This run uses the IHP SG13G2 PDK with a modified .lib file. The gates' delay, capacitance and power values were changed, so the results differ from those of the original IHP SG13G2. The other PDK files (.lef, .gds, wire RC) are unchanged.

`config.mk`:
```
export PLATFORM = ihp-sg13g2
export DESIGN_NAME = serial_cmd_decoder
export DESIGN_NICKNAME = d
export VERILOG_FILES = /design/src/rtl/serial_cmd_decoder.sv
export SDC_FILE = /design/constraint.sdc
export NUM_CORES = 1
export LEC_CHECK = 0
export BUFFER_PORTS_ARGS = -buffer_cell sg13g2_buf_1
export CAP_MARGIN = 0
export CORE_MARGIN = 17
export CORE_UTILIZATION = 54
export DETAILED_ROUTE_END_ITERATION = 16
export LIB_FILES = /design/modified/sg13g2_stdcell_typ_1p20V_25C.lib
export PLACE_DENSITY = 0.78
export SYNTH_ARGS = -nofsm -noshare
export SYNTH_HDL_FRONTEND = slang
export SYNTH_SLANG_ARGS = --single-unit
```
`constraint.sdc`:
```
create_clock -name clk -period 1.15 [get_ports clk]
set_clock_uncertainty 0.1 [all_clocks]
set_input_delay 0.115 -clock clk [delete_from_list [all_inputs] [get_ports clk]]
set_output_delay 0.115 -clock clk [all_outputs]
set_load 0.02 [all_outputs]
```
`src/rtl/serial_cmd_decoder.sv`:
```
// -----------------------------------------------------------------------------
// serial_cmd_decoder
//
// Purpose:
//    Front end for the VM command channel. Frames the byte stream coming from
//    the UART receiver into commands: one opcode byte followed by a fixed
//    number of little-endian argument bytes selected by the opcode. Each
//    complete command is offered downstream as a single valid/ready
//    transaction. While a command is waiting to be taken, the byte stream is
//    stalled (rx_ready low).
//
//    Argument lengths: 'A' = 2, 'B' = 1, 'M' = 4, 'O' = 4, anything else = 0.
//    Opcodes with no argument (including unknown ones) are forwarded unchanged.
//
// Optional feature (macro SERIAL_CMD_TIMEOUT_EN):
//    When defined, a partially received command is aborted if TIMEOUT_CYCLES
//    clocks pass with no argument byte arriving; err_timeout pulses for one
//    cycle and the partial argument is discarded. When undefined, the
//    decoder waits indefinitely for argument bytes and err_timeout is 0.
//
// Parameters:
//    TIMEOUT_CYCLES  idle clocks allowed between argument bytes (timeout build)
//    TMO_W           width of the timeout counter, TIMEOUT_CYCLES < 2**TMO_W
//
// Ports:
//    clk          system clock, all state on rising edge
//    rst          asynchronous active-low reset (0 = reset)
//    rx_data      received byte from UART
//    rx_valid     rx_data valid
//    rx_ready     decoder accepts a byte this cycle
//    cmd          command opcode
//    arg          argument, first received byte in arg[7:0], unused bytes zero
//    arg_len      number of argument bytes collected (0, 1, 2 or 4)
//    cmd_valid    complete command available
//    cmd_ready    consumer takes the command
//    err_timeout  one-cycle pulse: partial command aborted
// -----------------------------------------------------------------------------
module serial_cmd_decoder #(
   parameter int TIMEOUT_CYCLES = 1000,
   parameter int TMO_W          = 16
) (
   input  logic        clk,
   input  logic        rst,
   input  logic [7:0]  rx_data,
   input  logic        rx_valid,
   output logic        rx_ready,
   output logic [7:0]  cmd,
   output logic [31:0] arg,
   output logic [2:0]  arg_len,
   output logic        cmd_valid,
   input  logic        cmd_ready,
   output logic        err_timeout
);

   // ---------------------------------------------------------------------
   // State encoding
   // ---------------------------------------------------------------------
   localparam logic [1:0] ST_IDLE = 2'd0;
   localparam logic [1:0] ST_ARG  = 2'd1;
   localparam logic [1:0] ST_HOLD = 2'd2;

   // ---------------------------------------------------------------------
   // Opcode to argument-length table
   // ---------------------------------------------------------------------
   function automatic logic [2:0] len_of(input logic [7:0] op);
      logic [2:0] len;
      case (op)
         8'h41:   len = 3'd2;   // 'A' 16-bit address
         8'h42:   len = 3'd1;   // 'B' bus data
         8'h4D:   len = 3'd4;   // 'M' control word
         8'h4F:   len = 3'd4;   // 'O' control word
         default: len = 3'd0;
      endcase
      return len;
   endfunction

   // ---------------------------------------------------------------------
   // Registers and next-state signals
   // ---------------------------------------------------------------------
   logic [1:0]  state_reg;
   logic [1:0]  state_next;
   logic        live_reg;        // low during reset, high from first clock after
   logic [7:0]  cmd_reg;
   logic [31:0] arg_reg;
   logic [31:0] arg_next;
   logic [2:0]  arg_len_reg;
   logic [2:0]  remaining_reg;
   logic [2:0]  remaining_next;
   logic [2:0]  count_reg;       // argument bytes already received
   logic [2:0]  count_next;

   logic [2:0]  op_len;
   logic        byte_xfer;
   logic        op_xfer;
   logic        arg_xfer;
   logic        last_arg;
   logic        cmd_xfer;
   logic        arg_clear;
   logic        tmo_expire;
   logic [3:0]  byte_we;

   // ---------------------------------------------------------------------
   // Handshake decode
   // ---------------------------------------------------------------------
   // rx_ready is derived from registered state only; live_reg keeps it low
   // while reset is held even though the state register sits in IDLE.
   assign rx_ready  = live_reg && (state_reg != ST_HOLD);
   assign cmd_valid = (state_reg == ST_HOLD);

   assign op_len    = len_of(rx_data);
   assign byte_xfer = rx_valid && rx_ready;
   assign op_xfer   = byte_xfer && (state_reg == ST_IDLE);
   assign arg_xfer  = byte_xfer && (state_reg == ST_ARG);
   assign last_arg  = arg_xfer && (remaining_reg == 3'd1);
   assign cmd_xfer  = cmd_valid && cmd_ready;

   // A new opcode starts with a clean argument; an aborted one leaves none.
   assign arg_clear = op_xfer || tmo_expire;

   // ---------------------------------------------------------------------
   // FSM next state
   // ---------------------------------------------------------------------
   always_comb begin
      state_next = state_reg;
      case (state_reg)
         ST_IDLE: begin
            if (op_xfer) begin
               state_next = (op_len == 3'd0) ? ST_HOLD : ST_ARG;
            end
         end
         ST_ARG: begin
            // An arriving byte has priority over the timeout.
            if (last_arg) begin
               state_next = ST_HOLD;
            end else if (tmo_expire) begin
               state_next = ST_IDLE;
            end
         end
         ST_HOLD: begin
            if (cmd_xfer) begin
               state_next = ST_IDLE;
            end
         end
         default: state_next = ST_IDLE;
      endcase
   end

   // ---------------------------------------------------------------------
   // Byte bookkeeping
   // ---------------------------------------------------------------------
   always_comb begin
      remaining_next = remaining_reg;
      count_next     = count_reg;
      if (op_xfer) begin
         remaining_next = op_len;
         count_next     = 3'd0;
      end else if (arg_xfer) begin
         remaining_next = remaining_reg - 3'd1;
         count_next     = count_reg + 3'd1;
      end
   end

   // ---------------------------------------------------------------------
   // Argument assembly, one lane per byte (little-endian order)
   // ---------------------------------------------------------------------
   generate
      for (genvar gi = 0; gi < 4; gi++) begin : g_arg_lane
         assign byte_we[gi] = arg_xfer && (count_reg == 3'(gi));
         assign arg_next[8*gi +: 8] = arg_clear   ? 8'h00 :
                                      byte_we[gi] ? rx_data :
                                                    arg_reg[8*gi +: 8];
      end
   endgenerate

   // ---------------------------------------------------------------------
   // Main state registers
   // ---------------------------------------------------------------------
   always_ff @(posedge clk or negedge rst) begin
      if (!rst) begin
         state_reg     <= ST_IDLE;
         live_reg      <= 1'b0;
         cmd_reg       <= 8'h00;
         arg_reg       <= 32'h0000_0000;
         arg_len_reg   <= 3'd0;
         remaining_reg <= 3'd0;
         count_reg     <= 3'd0;
      end else begin
         state_reg     <= state_next;
         live_reg      <= 1'b1;
         arg_reg       <= arg_next;
         remaining_reg <= remaining_next;
         count_reg     <= count_next;
         if (op_xfer) begin
            cmd_reg     <= rx_data;
            arg_len_reg <= op_len;
         end
      end
   end

   assign cmd     = cmd_reg;
   assign arg     = arg_reg;
   assign arg_len = arg_len_reg;

   // ---------------------------------------------------------------------
   // Inter-byte timeout
   // ---------------------------------------------------------------------
`ifdef SERIAL_CMD_TIMEOUT_EN
   localparam logic [TMO_W-1:0] TMO_LAST = TMO_W'(TIMEOUT_CYCLES - 1);

   logic [TMO_W-1:0] tmo_cnt_reg;
   logic             err_timeout_reg;

   // Expiry is detected on the idle cycle that would bring the count to
   // TIMEOUT_CYCLES, so the abort happens exactly TIMEOUT_CYCLES idle clocks
   // after the last accepted byte.
   assign tmo_expire = (state_reg == ST_ARG) && !arg_xfer && (tmo_cnt_reg == TMO_LAST);

   always_ff @(posedge clk or negedge rst) begin
      if (!rst) begin
         tmo_cnt_reg     <= '0;
         err_timeout_reg <= 1'b0;
      end else begin
         err_timeout_reg <= tmo_expire;
         if (op_xfer || arg_xfer || tmo_expire || (state_reg != ST_ARG)) begin
            tmo_cnt_reg <= '0;
         end else begin
            tmo_cnt_reg <= tmo_cnt_reg + 1'b1;
         end
      end
   end

   assign err_timeout = err_timeout_reg;
`else
   // Timeout hardware absent; the parameters only matter in the timeout build.
   logic [31:0] unused_tmo_cfg;
   assign unused_tmo_cfg = TIMEOUT_CYCLES + TMO_W;
   assign tmo_expire     = 1'b0;
   assign err_timeout    = 1'b0;
`endif

endmodule
```
`ihp-sg13g2_excerpts/config.mk`:
```
# Some lines of ihp-sg13g2/config.mk
# A value set with ?= is a default, which the design's own settings replace.
export DONT_USE_CELLS += \
sg13g2_lgcp_1 \
sg13g2_sighold \
sg13g2_slgcp_1 \
sg13g2_dfrbp_2
export MIN_ROUTING_LAYER    ?= Metal2
export MAX_ROUTING_LAYER    ?= Metal5
```
`ihp-sg13g2_excerpts/tech.lef`:
```
# Some lines of ihp-sg13g2/lef/sg13g2_tech.lef
LAYER Metal2
  TYPE ROUTING ;
  DIRECTION VERTICAL ;
  PITCH 0.48 ;
  WIDTH 0.20 ;
END Metal2
LAYER Metal3
  TYPE ROUTING ;
  DIRECTION HORIZONTAL ;
  PITCH 0.42 ;
  WIDTH 0.20 ;
END Metal3
LAYER Metal4
  TYPE ROUTING ;
  DIRECTION VERTICAL ;
  PITCH 0.48 ;
  WIDTH 0.20 ;
END Metal4
LAYER Metal5
  TYPE ROUTING ;
  DIRECTION HORIZONTAL ;
  PITCH 0.42 ;
  WIDTH 0.20 ;
END Metal5
# Some lines of ihp-sg13g2/lef/sg13g2_stdcell.lef
SITE CoreSite
  CLASS CORE ;
  SIZE 0.48 BY 3.78 ;
END CoreSite
```
`ihp-sg13g2_excerpts/setRC.tcl`:
```
# Some lines of ihp-sg13g2/setRC.tcl
# kohm/um and pF/um, for estimates until the routed wires are extracted.
set_layer_rc -layer Metal2 -resistance 2.53519E-03 -capacitance 1.69121E-04
set_layer_rc -layer Metal3 -resistance 1.54329E-03 -capacitance 1.82832E-04
set_layer_rc -layer Metal4 -resistance 6.31424E-04 -capacitance 1.66454E-04
set_layer_rc -layer Metal5 -resistance 6.84051E-04 -capacitance 8.57431E-05
set_wire_rc -signal -resistance 2.07259E-03 -capacitance 1.73072E-04
set_wire_rc -clock -resistance 2.48603E-03 -capacitance 1.44812E-04
```
`ihp-sg13g2_excerpts/modified/cells.lib`:
```
/* modified .lib (not the original values) */
/* Excerpt of the modified library that the flow read. It holds, for a selection of cell families,
   the type with the most total area after synthesis (run 1). Some cells of the worst setup path
   after synthesis (run 1) are included. Some of that path's arcs have their delay table, with only
   the index points near the path's slews and loads. The other tables are samples, cut to their
   first index points. Everything else is left out. */
/* /design/modified/sg13g2_stdcell_typ_1p20V_25C.lib (modified) */
library (sg13g2_stdcell_typ_1p20V_25C) {
  delay_model : table_lookup;
  capacitive_load_unit (1,pf);
  leakage_power_unit : "1pW";
  time_unit : "1ns";
  voltage_unit : "1V";
  input_threshold_pct_fall : 50;
  input_threshold_pct_rise : 50;
  nom_voltage : 1.2;
  output_threshold_pct_fall : 50;
  output_threshold_pct_rise : 50;
  slew_lower_threshold_pct_fall : 20;
  slew_lower_threshold_pct_rise : 20;
  slew_upper_threshold_pct_fall : 80;
  slew_upper_threshold_pct_rise : 80;
  power_lut_template (POWER_7x7ds1) {
    variable_1 : input_transition_time;
    variable_2 : total_output_net_capacitance;
  }
  lu_table_template (TIMING_DELAY_7x7ds1) {
    variable_1 : input_net_transition;
    variable_2 : total_output_net_capacitance;
  }
  power_lut_template (passive_POWER_7x1ds1) {
    variable_1 : input_transition_time;
  }
  cell (sg13g2_a21oi_1) {
    area : 9.072;
    cell_leakage_power : 95.0159;
    pin (Y) {
      direction : "output";
      function : "!((A1*A2)+B1)";
      timing () {
        related_pin : "A2";
        timing_sense : negative_unate;
        timing_type : combinational;
        cell_fall (TIMING_DELAY_7x7ds1) {
          index_1 ("0.0186, 0.0966");
          index_2 ("0.001, 0.0234, 0.039");
          values ( \
            "0.0581561, 0.183863, 0.268996", \
            "0.0964585, 0.233525, 0.319365" \
          );
        }
      }
      internal_power () {
        related_pin : "B1";
        rise_power (POWER_7x7ds1) {
          index_1 ("0.0186, 0.0966");
          index_2 ("0.001, 0.0234, 0.039");
          values ( \
            "0.00132287, 0.00158681, 0.00156246", \
            "0.0012878, 0.00144001, 0.00146834" \
          );
        }
      }
    }
    pin (A1) {
      direction : "input";
      capacitance : 0.00247141;
      rise_capacitance : 0.00244845;
      fall_capacitance : 0.00249437;
    }
    pin (A2) {
      direction : "input";
      capacitance : 0.00250058;
      rise_capacitance : 0.00253857;
      fall_capacitance : 0.00246259;
    }
    pin (B1) {
      direction : "input";
      capacitance : 0.0023602;
      rise_capacitance : 0.00241802;
      fall_capacitance : 0.00230239;
    }
  }
  cell (sg13g2_and2_1) {
    area : 9.072;
    cell_leakage_power : 115.592;
    pin (X) {
      direction : "output";
      function : "(A*B)";
      timing () {
        related_pin : "A";
        timing_sense : positive_unate;
        timing_type : combinational;
        cell_rise (TIMING_DELAY_7x7ds1) {
          index_1 ("0.0186, 0.0966, 0.174");
          index_2 ("0.001, 0.0234, 0.039");
          values ( \
            "0.0762421, 0.155344, 0.205603", \
            "0.11326, 0.193482, 0.243653", \
            "0.137553, 0.218724, 0.269155" \
          );
        }
      }
    }
    pin (A) {
      direction : "input";
      capacitance : 0.00180522;
      rise_capacitance : 0.0018065;
      fall_capacitance : 0.00180393;
    }
    pin (B) {
      direction : "input";
      capacitance : 0.00180065;
      rise_capacitance : 0.00183854;
      fall_capacitance : 0.00176275;
    }
  }
  cell (sg13g2_buf_1) {
    area : 7.2576;
    cell_leakage_power : 105.904;
    pin (X) {
      direction : "output";
      function : "A";
    }
    pin (A) {
      direction : "input";
      capacitance : 0.00196915;
      rise_capacitance : 0.00199468;
      fall_capacitance : 0.00194362;
    }
  }
  cell (sg13g2_buf_2) {
    area : 9.072;
    pin (X) {
      direction : "output";
      function : "A";
      timing () {
        related_pin : "A";
        timing_sense : positive_unate;
        timing_type : combinational;
        cell_rise (TIMING_DELAY_7x7ds1) {
          index_1 ("0.0966, 0.174, 0.3294");
          index_2 ("0.001, 0.0468");
          values ( \
            "0.067326, 0.118601", \
            "0.0847678, 0.137109", \
            "0.11001, 0.165396" \
          );
        }
      }
    }
    pin (A) {
      direction : "input";
      capacitance : 0.00227876;
      rise_capacitance : 0.00231681;
      fall_capacitance : 0.0022407;
    }
  }
  cell (sg13g2_buf_4) {
    area : 14.5152;
    pin (X) {
      direction : "output";
      function : "A";
      timing () {
        related_pin : "A";
        timing_sense : positive_unate;
        timing_type : combinational;
        cell_fall (TIMING_DELAY_7x7ds1) {
          index_1 ("0.0186, 0.0966");
          index_2 ("0.001, 0.0936, 0.156");
          values ( \
            "0.0449601, 0.0911851, 0.116682", \
            "0.0718885, 0.11884, 0.14445" \
          );
        }
      }
    }
    pin (A) {
      direction : "input";
      capacitance : 0.00322087;
      rise_capacitance : 0.0033575;
      fall_capacitance : 0.00308425;
    }
  }
  cell (sg13g2_dfrbpq_1) {
    area : 48.9888;
    cell_leakage_power : 515.621;
    pin (Q) {
      direction : "output";
      function : "IQ";
      timing () {
        related_pin : "CLK";
        timing_sense : non_unate;
        timing_type : rising_edge;
        cell_fall (TIMING_DELAY_7x7ds1) {
          index_1 ("0.0186, 0.0966");
          index_2 ("0.001, 0.0234");
          values ( \
            "0.134228, 0.181933", \
            "0.166948, 0.214762" \
          );
        }
      }
    }
    pin (CLK) {
      direction : "input";
      capacitance : 0.00296356;
      rise_capacitance : 0.0031772;
      fall_capacitance : 0.0027143;
      internal_power () {
        rise_power (passive_POWER_7x1ds1) {
          index_1 ("0.0186, 0.0966, 0.174");
          values ( \
            "0.00773276, 0.00746235, 0.00748083" \
          );
        }
      }
    }
    pin (D) {
      direction : "input";
      capacitance : 0.00151899;
      rise_capacitance : 0.0015082;
      fall_capacitance : 0.0015298;
    }
    pin (RESET_B) {
      direction : "input";
      capacitance : 0.00544273;
      rise_capacitance : 0.00545335;
      fall_capacitance : 0.00543387;
    }
    ff (IQ,IQN) {
      clear : "RESET_B'";
      clocked_on : "CLK";
      next_state : "D";
    }
  }
  cell (sg13g2_inv_1) {
    area : 5.4432;
    cell_leakage_power : 72.4537;
    pin (Y) {
      direction : "output";
      function : "!(A)";
      timing () {
        related_pin : "A";
        timing_sense : negative_unate;
        timing_type : combinational;
        cell_rise (TIMING_DELAY_7x7ds1) {
          index_1 ("0.0186, 0.0966");
          index_2 ("0.001, 0.0234, 0.039");
          values ( \
            "0.0259115, 0.10697, 0.161453", \
            "0.0501901, 0.160498, 0.217151" \
          );
        }
      }
    }
    pin (A) {
      direction : "input";
      capacitance : 0.00212191;
      rise_capacitance : 0.00216021;
      fall_capacitance : 0.00208363;
    }
  }
  cell (sg13g2_mux2_1) {
    area : 18.144;
    cell_leakage_power : 280.826;
    pin (X) {
      direction : "output";
      function : "(!S*A0)+(S*A1)";
      timing () {
        related_pin : "A0";
        timing_sense : positive_unate;
        timing_type : combinational;
        cell_rise (TIMING_DELAY_7x7ds1) {
          index_1 ("0.0186, 0.0966, 0.174");
          index_2 ("0.001, 0.0234, 0.039");
          values ( \
            "0.0544337, 0.103091, 0.133675", \
            "0.0789026, 0.127789, 0.15844", \
            "0.0955535, 0.145055, 0.175805" \
          );
        }
      }
    }
    pin (A0) {
      direction : "input";
      capacitance : 0.00258591;
      rise_capacitance : 0.0026254;
      fall_capacitance : 0.00254641;
    }
    pin (A1) {
      direction : "input";
      capacitance : 0.00268269;
      rise_capacitance : 0.00272202;
      fall_capacitance : 0.00264336;
    }
    pin (S) {
      direction : "input";
      capacitance : 0.00469679;
      rise_capacitance : 0.00473983;
      fall_capacitance : 0.00465375;
    }
  }
  cell (sg13g2_nand2_1) {
    area : 7.2576;
    cell_leakage_power : 82.0581;
    pin (Y) {
      direction : "output";
      function : "!(A*B)";
      internal_power () {
        related_pin : "B";
        rise_power (POWER_7x7ds1) {
          index_1 ("0.0186, 0.0966");
          index_2 ("0.001, 0.0234, 0.039");
          values ( \
            "0.00157288, 0.00169185, 0.00167195", \
            "0.00144987, 0.00158208, 0.00158627" \
          );
        }
      }
    }
    pin (A) {
      direction : "input";
      capacitance : 0.00297251;
      rise_capacitance : 0.00301547;
      fall_capacitance : 0.00292955;
    }
    pin (B) {
      direction : "input";
      capacitance : 0.00306746;
      rise_capacitance : 0.00318891;
      fall_capacitance : 0.00294601;
    }
  }
  cell (sg13g2_nand2b_1) {
    area : 9.072;
    pin (Y) {
      direction : "output";
      function : "!(!A_N*B)";
      timing () {
        related_pin : "A_N";
        timing_sense : positive_unate;
        timing_type : combinational;
        cell_rise (TIMING_DELAY_7x7ds1) {
          index_1 ("0.0186, 0.0966");
          index_2 ("0.001, 0.0234");
          values ( \
            "0.0708423, 0.159886", \
            "0.1162, 0.20602" \
          );
        }
      }
    }
    pin (A_N) {
      direction : "input";
      capacitance : 0.00230945;
      rise_capacitance : 0.00234026;
      fall_capacitance : 0.00227863;
    }
    pin (B) {
      direction : "input";
      capacitance : 0.00311613;
      rise_capacitance : 0.00323802;
      fall_capacitance : 0.00299425;
    }
  }
  cell (sg13g2_nand3b_1) {
    area : 12.7008;
    pin (Y) {
      direction : "output";
      function : "!(!A_N*B*C)";
      timing () {
        related_pin : "A_N";
        timing_sense : positive_unate;
        timing_type : combinational;
        cell_fall (TIMING_DELAY_7x7ds1) {
          index_1 ("0.0186, 0.0966");
          index_2 ("0.001, 0.0234");
          values ( \
            "0.103561, 0.291118", \
            "0.146484, 0.334066" \
          );
        }
      }
    }
    pin (A_N) {
      direction : "input";
      capacitance : 0.00228924;
      rise_capacitance : 0.0023201;
      fall_capacitance : 0.00225837;
    }
    pin (B) {
      direction : "input";
      capacitance : 0.00306228;
      rise_capacitance : 0.00317115;
      fall_capacitance : 0.0029534;
    }
    pin (C) {
      direction : "input";
      capacitance : 0.00307954;
      rise_capacitance : 0.00320448;
      fall_capacitance : 0.00295459;
    }
  }
  cell (sg13g2_nor2b_1) {
    area : 9.072;
    cell_leakage_power : 139.376;
    pin (Y) {
      direction : "output";
      function : "!(A+!B_N)";
    }
    pin (A) {
      direction : "input";
      capacitance : 0.00321583;
      rise_capacitance : 0.00329712;
      fall_capacitance : 0.00313454;
    }
    pin (B_N) {
      direction : "input";
      capacitance : 0.00249252;
      rise_capacitance : 0.00252574;
      fall_capacitance : 0.00245931;
    }
  }
  cell (sg13g2_nor3_2) {
    area : 16.3296;
    pin (Y) {
      direction : "output";
      function : "!(A+B+C)";
      timing () {
        related_pin : "B";
        timing_sense : negative_unate;
        timing_type : combinational;
        cell_rise (TIMING_DELAY_7x7ds1) {
          index_1 ("0.0186, 0.0966, 0.174");
          index_2 ("0.001, 0.0468");
          values ( \
            "0.0614626, 0.255925", \
            "0.0847814, 0.283564", \
            "0.0986147, 0.308441" \
          );
        }
      }
    }
    pin (A) {
      direction : "input";
      capacitance : 0.00633566;
      rise_capacitance : 0.0062633;
      fall_capacitance : 0.00640802;
    }
    pin (B) {
      direction : "input";
      capacitance : 0.00632698;
      rise_capacitance : 0.00632517;
      fall_capacitance : 0.00632878;
    }
    pin (C) {
      direction : "input";
      capacitance : 0.00612904;
      rise_capacitance : 0.00631747;
      fall_capacitance : 0.00594059;
    }
  }
  cell (sg13g2_o21ai_1) {
    area : 9.072;
    cell_leakage_power : 159.566;
    pin (Y) {
      direction : "output";
      function : "!((A1+A2)*B1)";
      timing () {
        related_pin : "A1";
        timing_sense : negative_unate;
        timing_type : combinational;
        cell_rise (TIMING_DELAY_7x7ds1) {
          index_1 ("0.0186, 0.0966, 0.174");
          index_2 ("0.001, 0.0234");
          values ( \
            "0.0474575, 0.158775", \
            "0.0676973, 0.181783", \
            "0.0808576, 0.201473" \
          );
        }
      }
    }
    pin (A1) {
      direction : "input";
      capacitance : 0.00252866;
      rise_capacitance : 0.00259813;
      fall_capacitance : 0.00245919;
    }
    pin (A2) {
      direction : "input";
      capacitance : 0.00250545;
      rise_capacitance : 0.00264566;
      fall_capacitance : 0.00236525;
    }
    pin (B1) {
      direction : "input";
      capacitance : 0.00240722;
      rise_capacitance : 0.00247472;
      fall_capacitance : 0.00233973;
    }
  }
  cell (sg13g2_or4_1) {
    area : 14.5152;
    cell_leakage_power : 172.512;
    pin (X) {
      direction : "output";
      function : "(A+B+C+D)";
      timing () {
        related_pin : "A";
        timing_sense : positive_unate;
        timing_type : combinational;
        cell_rise (TIMING_DELAY_7x7ds1) {
          index_1 ("0.0186, 0.0966, 0.174");
          index_2 ("0.001, 0.0234, 0.039");
          values ( \
            "0.049987, 0.101521, 0.134218", \
            "0.0818662, 0.133287, 0.165995", \
            "0.103895, 0.15623, 0.188819" \
          );
        }
      }
    }
    pin (A) {
      direction : "input";
      capacitance : 0.00214792;
      rise_capacitance : 0.00215885;
      fall_capacitance : 0.00213698;
    }
    pin (B) {
      direction : "input";
      capacitance : 0.00207263;
      rise_capacitance : 0.00210177;
      fall_capacitance : 0.00204351;
    }
    pin (C) {
      direction : "input";
      capacitance : 0.00204544;
      rise_capacitance : 0.00208776;
      fall_capacitance : 0.00200314;
    }
    pin (D) {
      direction : "input";
      capacitance : 0.0019773;
      rise_capacitance : 0.00206385;
      fall_capacitance : 0.00189075;
    }
  }
  cell (sg13g2_tiehi) {
    area : 7.2576;
    cell_leakage_power : 58.0661;
    pin (L_HI) {
      direction : "output";
      function : "1";
    }
  }
  cell (sg13g2_xnor2_1) {
    area : 14.5152;
    cell_leakage_power : 220.087;
    pin (Y) {
      direction : "output";
      function : "!(A^B)";
      timing () {
        related_pin : "A";
        timing_sense : non_unate;
        timing_type : combinational;
        cell_rise (TIMING_DELAY_7x7ds1) {
          index_1 ("0.0186, 0.0966");
          index_2 ("0.001, 0.0234");
          values ( \
            "0.069083, 0.236747", \
            "0.104061, 0.2776" \
          );
        }
      }
    }
    pin (A) {
      direction : "input";
      capacitance : 0.00421634;
      rise_capacitance : 0.00424124;
      fall_capacitance : 0.00419145;
    }
    pin (B) {
      direction : "input";
      capacitance : 0.00381623;
      rise_capacitance : 0.00383221;
      fall_capacitance : 0.00380026;
    }
  }
}
```
# results with the modified .lib
-- Cells and area after synthesis (run 1), for the excerpt's cell types
- instances and area (library cell ; number ; area (sq um)):
    dfrbpq_1 ; 52 ; 2547.4
    nand2_1 ; 54 ; 391.9
    a21oi_1 ; 35 ; 317.5
    nand2b_1 ; 20 ; 181.4
    mux2_1 ; 8 ; 145.2
    buf_1 ; 14 ; 101.6
    o21ai_1 ; 9 ; 81.6
    nor2b_1 ; 5 ; 45.4
    or4_1 ; 3 ; 43.5
    and2_1 ; 4 ; 36.3
    nor3_2 ; 2 ; 32.7
    buf_2 ; 3 ; 27.2
    inv_1 ; 5 ; 27.2
    buf_4 ; 1 ; 14.5
    xnor2_1 ; 1 ; 14.5
    nand3b_1 ; 1 ; 12.7
    tiehi ; 1 ; 7.3
    other types (11) ; 23 ; 250.3
    all cells ; 241 ; 4278.3

-- Slew, load and delay along the worst setup path after synthesis (run 1)
No wires, ideal clock.
- kind: register to register
- launch clock arrival: 0.0000 ns
- arcs (library cell ; pins ; edges ; input transition (ns) ; fanout ; load (pF) ; cell delay (ns)):
    dfrbpq_1 ; CLK to Q ; rise to fall ; 0.0000 ; 4 ; 0.0091 ; 0.1437
    nand3b_1 ; A_N to Y ; fall to fall ; 0.0329 ; 1 ; 0.0031 ; 0.1289
    buf_4 ; A to X ; fall to fall ; 0.0749 ; 9 ; 0.0384 ; 0.0833
    nor3_2 ; B to Y ; fall to rise ; 0.0324 ; 8 ; 0.0187 ; 0.1410
    buf_2 ; A to X ; rise to rise ; 0.1510 ; 10 ; 0.0303 ; 0.1128
    nand2b_1 ; A_N to Y ; rise to rise ; 0.0540 ; 1 ; 0.0025 ; 0.0976
    a21oi_1 ; A2 to Y ; rise to fall ; 0.0476 ; 1 ; 0.0015 ; 0.0754
- arrival time: 0.7828 ns
- required time: 0.9398 ns
- setup slack: 0.1570 ns

# results with the modified .lib
==> results.md, run 1 <==
* Outcome: complete, no violations
* Via count at 1,916
* Worst Hold Class: input pin to flop
* Clock Pin Slew Worst Setup and Hold Paths at 0.04 ns
* TritonCTS Buffers at 9
* DRC at 0
* Post-synthesis sequential area ratio at 59.5%
* Tap Count at 0
* Die area at 0.0151 mm2
* Metal4 routed WL at 239 um
* Non-filler cells, final at 333
* Nets@finish at 343
* Tmin final at 1.07 ns
* Slew @ Worst Pin at 0.211 ns
* Crit. End Element: flop
* Post-Syn Area at 0.00428 mm2
* Routed len/inst at 24.4 um
* Clock buffer depth at 2
* Final core occ at 65.9%
* GRT Overall Usage at 7.72%
* Maximum VDD drop at 10.5 mV
* WHS at 0.0297 ns
* Fmax at 0.937 GHz
* XOR/XNOR Fraction of Synth Area at 0.339%
* Power density over the cells at 593 mW/mm2
* Fin. max-slew vios at 0
* Pins over their fanout limit at 0
* Yosys warns at 1
* Critical path startpoint category: flop
* Largest net degree at the start of global routing at 9
* Initial antenna violation count at 0
* Via density at 5.75
* RSZ-0062 raised after global routing: no
* Die W at 123 um
* Max FFs per register at 32
* Starting Density at 55.7%
* Compound-Gate Fraction of Synth Area at 10.5%
* Final number of setup-violating endpoints at 0
* CTS Sinks at 52
* Mapped Nets at 253
* Remaining Overflow, GRT at 0
* # H-tree levels at 3
* FF+latch count, synth at 52
* Simple-gate portion of the synthesized area at 21.9%
* WL final at 8.12 mm
* Die Span Y at 123 um
* Starting DRT DRC Count at 92
* Number of global-route vias before repair at 2,081
* Post-route ant nets at 0
* Port Buffers at 56
* Syn Area/Cell at 17.8 um2
* Number of diodes at 0
* WS Path Type: flop to flop
* I/O pins at 58
* CTS tree: built
* Max Cap Viol at 0
* DP HPWL at 6.39 mm
* Synth cell types at 28
* Crit-path max FO at 8
* WL Metal2 at 4.07 mm
* Core area at 0.00768 mm2
* Post-synthesis mux area share at 3.39%
* Clk root buf: buf_4
* Row count at 23
* Clock Latency Late Sink at 0.16 ns
* Final Wtd Congestion at 0.504
* Inst Count DP at 318
* Most frequent cells in the layout: buf_1 (87), nand2_1 (54), dfrbpq_1 (52), a21oi_1 (35), nand2b_1 (19)
* CTS Hold Bufs at 0
* Pre-antenna DRT Iters at 4
* Setup TNS at 0 ns
* Relative slew slack at 91.6%
* Most common cell after layout, fill and taps aside: buf_1
* Hold Vio Cnt, Final at 0
* Post-Synthesis Cells at 241
* Critical Path AT at 1.03 ns
* DR WL Metal3 at 3.81 mm
* Main combinational cell family by area after synthesis: simple AND/OR/NAND/NOR gates
* First-pass GRT wire length at 13.1 mm
* Ratio of cells with drive above 1 in the final layout at 8.71%
* Final period util at 92.8%
* Area grow syn2layout at 18.2%
* P_leak at 181 nW
* Critical path required time at 1.11 ns
## path summary, 6_finish.rpt
kind	from	endpoint	slack [ns]	depth (start not counted)
setup / recovery	state_reg[1]$_DFFE_PN0P_	cmd[6]$_DFFE_PN0P_	0.08	7
hold / removal	cmd_ready	state_reg[1]$_DFFE_PN0P_	0.03	3
setup reg to reg	state_reg[1]$_DFFE_PN0P_	cmd[6]$_DFFE_PN0P_	0.08	7
hold reg to reg	state_reg[1]$_DFFE_PN0P_	state_reg[0]$_DFFE_PN0P_	0.15	1
max in group asynchronous	rst	arg[20]$_DFFE_PN0P_	0.60	3
min in group asynchronous	rst	remaining_reg[0]$_DFFE_PN0P_	0.08	1
## cells by family after synthesis
| group | count (synthesis) |
|---|---|
| XOR/XNOR | 1 |
| other | 2 |
| AND/OR/NAND/NOR | 107 |
| AO/OA/AOI/OAI | 48 |
| flip-flops | 52 |
| buffers and inverters | 23 |
| multiplexers | 8 |
## through the flow
| stage | cell area (um2) | power [mW] | setup WS [ns] |
|---|---|---|---|
| floorplan | 4280 | 2.09 | 0.157 |
| global placement | 4830 | 2.25 | 0.0994 |
| detailed placement | 4830 | 2.26 | 0.0661 |
| CTS | 5020 | 3.02 | 0.0457 |
| global route | 5060 | 3.14 | 0.000313 |
| finish | 5060 | 3.00 | 0.0832 |
## metal layers
layer / track usage [%] / vias up / share of wire [%]
Metal1: - / 1028 / -
Metal2: 19.3 / 851 / 50
Metal3: 12.4 / 37 / 47
Metal4: 0 / 0 / 2.9
Metal5: 0 / - / 0
## power by group
part | switching [mW] | total (mW) | internal (mW)
registers | 0.0472 | 1.88 | 1.84
logic | 0.229 | 0.350 | 0.121
clock network | 0.390 | 0.763 | 0.373
## area by class of cell
type                    count  area, um2
inverters                   5       27.2
repair buffers             97        728
clock buffers              13        189
fillers                   410       2620
tie cells                   2       14.5
multi-input cells         164       1550
flip-flops and latches     52       2550
## synth_stat cells
cell,number,area [um2]
a221oi_1,1,14.5
nand2b_1,20,181
inv_1,5,27.2
buf_2,3,27.2
nand4_1,3,32.7
mux2_1,8,145
nand3_1,2,18.1
tiehi,1,7.26
and3_1,1,12.7
tielo,1,7.26
nor3_2,2,32.7
nand3b_1,1,12.7
nand2_1,54,392
xnor2_1,1,14.5
a21o_1,2,25.4
nor2b_1,5,45.4
dfrbpq_1,52,2550
nor4_2,2,43.5
and2_1,4,36.3
a21oi_1,35,318
a22oi_1,1,10.8
buf_4,1,14.5
nor3_1,5,45.4
nor2_2,1,10.9
buf_1,14,102
or4_1,3,43.5
nor2_1,4,29.0
o21ai_1,9,81.6
## critical path, stage by stage, from the launching register on
cell and delay [ns]:
dfrbpq_1 0.17, nand3b_1 0.15, buf_4 0.09, buf_2 0.08, nand2b_1 0.14, buf_1 0.07, buf_2 0.07, mux2_1 0.09
## timing repair
item	4_1_cts	5_1_grt
endpoints found under the setup margin	0	32
setup buffers	0	2
gates resized for setup	0	8
Note: power is estimated with default switching activity, not from simulation.
==> run 2, diff against run 1 <==
--- a/config.mk
+++ b/config.mk
@@ -9,6 +9,7 @@
 export CAP_MARGIN = 0
 export CORE_MARGIN = 17
 export CORE_UTILIZATION = 54
+export CTS_CLUSTER_DIAMETER = 50
 export DETAILED_ROUTE_END_ITERATION = 16
 export LIB_FILES = /design/modified/sg13g2_stdcell_typ_1p20V_25C.lib
 export PLACE_DENSITY = 0.78
==> constraint.sdc (replaced) <==
create_clock -name clk -period 1.15 [get_ports clk]
set_clock_uncertainty 0.1 [all_clocks]
set_input_delay 0.1725 -clock clk [delete_from_list [all_inputs] [get_ports clk]]
set_output_delay 0.1725 -clock clk [all_outputs]
set_load 0.02 [all_outputs]
# results with the modified .lib
==> results.md, run 2 (synthesis gave the netlist of run 1 again) <==
* Core area at 0.00768 mm2 (unchanged)
* Via density at 5.92 (+2.8%)
* Sw Share at 22.8% (+0.56 points)
* Port Buffers at 56 (unchanged)
* Outcome: complete, no violations
* Critical path required time at 1.10 ns (about the same)
* Post-route ant nets at 0 (unchanged)
* DP HPWL at 6.73 mm (+5.3%)
* DRC at 0 (unchanged)
* Number of diodes at 0 (unchanged)
* WL final at 8.53 mm (+5.0%)
* Critical Path AT at 1.03 ns (about the same)
* CTS tree: built
* Setup TNS at 0 ns (unchanged)
* Max Cap Viol at 0 (unchanged)
* Power density over the cells at 595 mW/mm2 (+0.34%)
* Combinational power share at 12.0% (+0.3 points)
* CTS Sinks at 52 (unchanged)
* Max FFs per register at 32 (unchanged)
* Setup ws final at 0.0635 ns (-0.0196 ns)
* Clock power frac at 25.6% (about the same)
* Number of global-route vias before repair at 2,029 (-2.5%)
* Slew @ Worst Pin at 0.228 ns (+0.0171 ns)
* Fmax at 0.920 GHz (-1.8%)
* Hold Vio Cnt, Final at 0 (unchanged)
* GRT Overall Usage at 7.95% (+0.22 points)
* Dpl ws at -0.0159 ns (-0.0820 ns)
* P_leak at 184 nW (+2.0%)
* P_int at 2.33 mW (about the same)
* Starting Density at 55.7% (unchanged)
* RSZ-0062 raised after global routing: yes
* WHS at 0.0899 ns (+0.0602 ns)
* WS Path Type: flop to flop
* Critical path startpoint category: flop
* Most frequent cells in the layout: buf_1 (82), nand2_1 (54), dfrbpq_1 (52), a21oi_1 (31), nand2b_1 (20)
* I/O pins at 58 (unchanged)
* Final core occ at 66.1% (+0.28 points)
* Switching power at 0.688 mW (+3.3%)
* Row count at 23 (unchanged)
* Pre-antenna DRT Iters at 4 (unchanged)
* Final number of setup-violating endpoints at 0 (unchanged)
* Clock buffer depth at 2 (unchanged)
* Die area at 0.0151 mm2 (unchanged)
* Remaining Overflow, GRT at 0 (unchanged)
* First-pass GRT wire length at 13.4 mm (+2.8%)
* Maximum VDD drop at 4.36 mV (-58%)
* Pins over their fanout limit at 0 (unchanged)
* Crit. End Element: flop
* Clock Latency Late Sink at 0.16 ns (about the same)
* Final period util at 94.5% (+1.7 points)
* Routed len/inst at 25.7 um (+5.3%)
* Initial antenna violation count at 0 (unchanged)
* Most common cell after layout, fill and taps aside: buf_1
* Worst Hold Class: input pin to flop
* TritonCTS Buffers at 9 (unchanged)
* Fin. max-slew vios at 0 (unchanged)
* Nets@finish at 342 (-0.29%)
* Starting DRT DRC Count at 158 (+72%)
* Area grow syn2layout at 18.7%
* Die Span Y at 123 um (unchanged)
* # H-tree levels at 3 (unchanged)
* Final Wtd Congestion at 0.500 (-0.91%)
* Tmin final at 1.09 ns (+0.0196 ns)
* Crit-path max FO at 7 (-1)
* Ratio of cells with drive above 1 in the final layout at 10.8% (+2.1 points)
* Via count at 1,964 (+2.5%)
* Die W at 123 um (unchanged)
* Tap Count at 0 (unchanged)
* Largest net degree at the start of global routing at 9 (unchanged)
* Sequential share of power at 62.4% (-0.5 points)
* Relative slew slack at 90.9% (-0.68 points)
* Clock Pin Slew Worst Setup and Hold Paths at 0.04 ns (about the same)
* CTS Hold Bufs at 0 (unchanged)
* Clk root buf: buf_4
-- run 2: cell count changes in the layout (fill, tap and decap cells not counted) --
| cell | before | now |
|---|---|---|
| a21oi_1 | 35 | 31 |
| a21oi_2 | 0 | 4 |
| buf_1 | 87 | 82 |
| buf_2 | 9 | 12 |
| buf_4 | 14 | 15 |
| nand2b_1 | 19 | 20 |
| nand2b_2 | 1 | 0 |
-- run 2: worst paths after layout --
path	startpoint	endpoint	slack [ns]	depth (start not counted)
max	state_reg[1]$_DFFE_PN0P_	arg[29]$_DFFE_PN0P_	0.06	7
min reg2reg	cmd[0]$_DFFE_PN0P_	cmd[0]$_DFFE_PN0P_	0.15	1
max reg2reg	state_reg[1]$_DFFE_PN0P_	arg[29]$_DFFE_PN0P_	0.06	7
min	cmd_ready	state_reg[1]$_DFFE_PN0P_	0.09	3
max in group asynchronous	rst	arg[21]$_DFFE_PN0P_	0.49	3
min in group asynchronous	rst	cmd[3]$_DFFE_PN0P_	0.13	1
-- run 2: final cells by class --
| class | count | area (um2) |
|---|---|---|
| Fill cell | 390 | 2600 |
| Sequential cell | 52 | 2550 |
| Multi-Input combinational cell | 164 | 1570 |
| Timing Repair Buffer | 96 | 733 |
| Clock buffer | 13 | 189 |
| Inverter | 5 | 27.2 |
| Tie cell | 2 | 14.5 |
-- run 2: what timing repair did --
| action | in CTS | in global routing |
|---|---|---|
| setup buffers | 0 | 0 |
| hold endpoints to repair | 0 | 0 |
| setup endpoints to repair | 0 | 29 |
| gates resized for setup | 0 | 16 |
-- run 2: power by group through the flow --
stage	clock, mW	sequential (mW)	combinational [mW]
after floorplan	0	1.96	0.136
after global placement	0	1.90	0.353
after detailed placement	0	1.90	0.366
after CTS	0.786	1.88	0.365
after global routing	0.864	1.90	0.402
final	0.774	1.88	0.362
-- run 2: worst max-delay path: stages (launching register included) --
cell	delay, ns
dfrbpq_1	0.17
nand3b_1	0.13
buf_1	0.07
buf_1	0.08
nor3_2	0.12
buf_2	0.11
nand2b_1	0.11
a21oi_1	0.10
-- run 2: metal layers --
metal,wire (um),global-route usage [%],vias to the layer above
Metal2,4500,20.8,905
Metal1,-,-,1020
Metal4,199,0,0
Metal3,3830,12.1,39
Metal5,0,0,-
-- run 2: metrics by stage --
step / instances / power [mW] / area, um2
finish: 332 / 3.02 / 5080
floorplan: 241 / 2.09 / 4280
CTS: 332 / 3.04 / 5030
detailed placement: 319 / 2.26 / 4840
global route: 332 / 3.16 / 5080
global placement: 319 / 2.25 / 4840
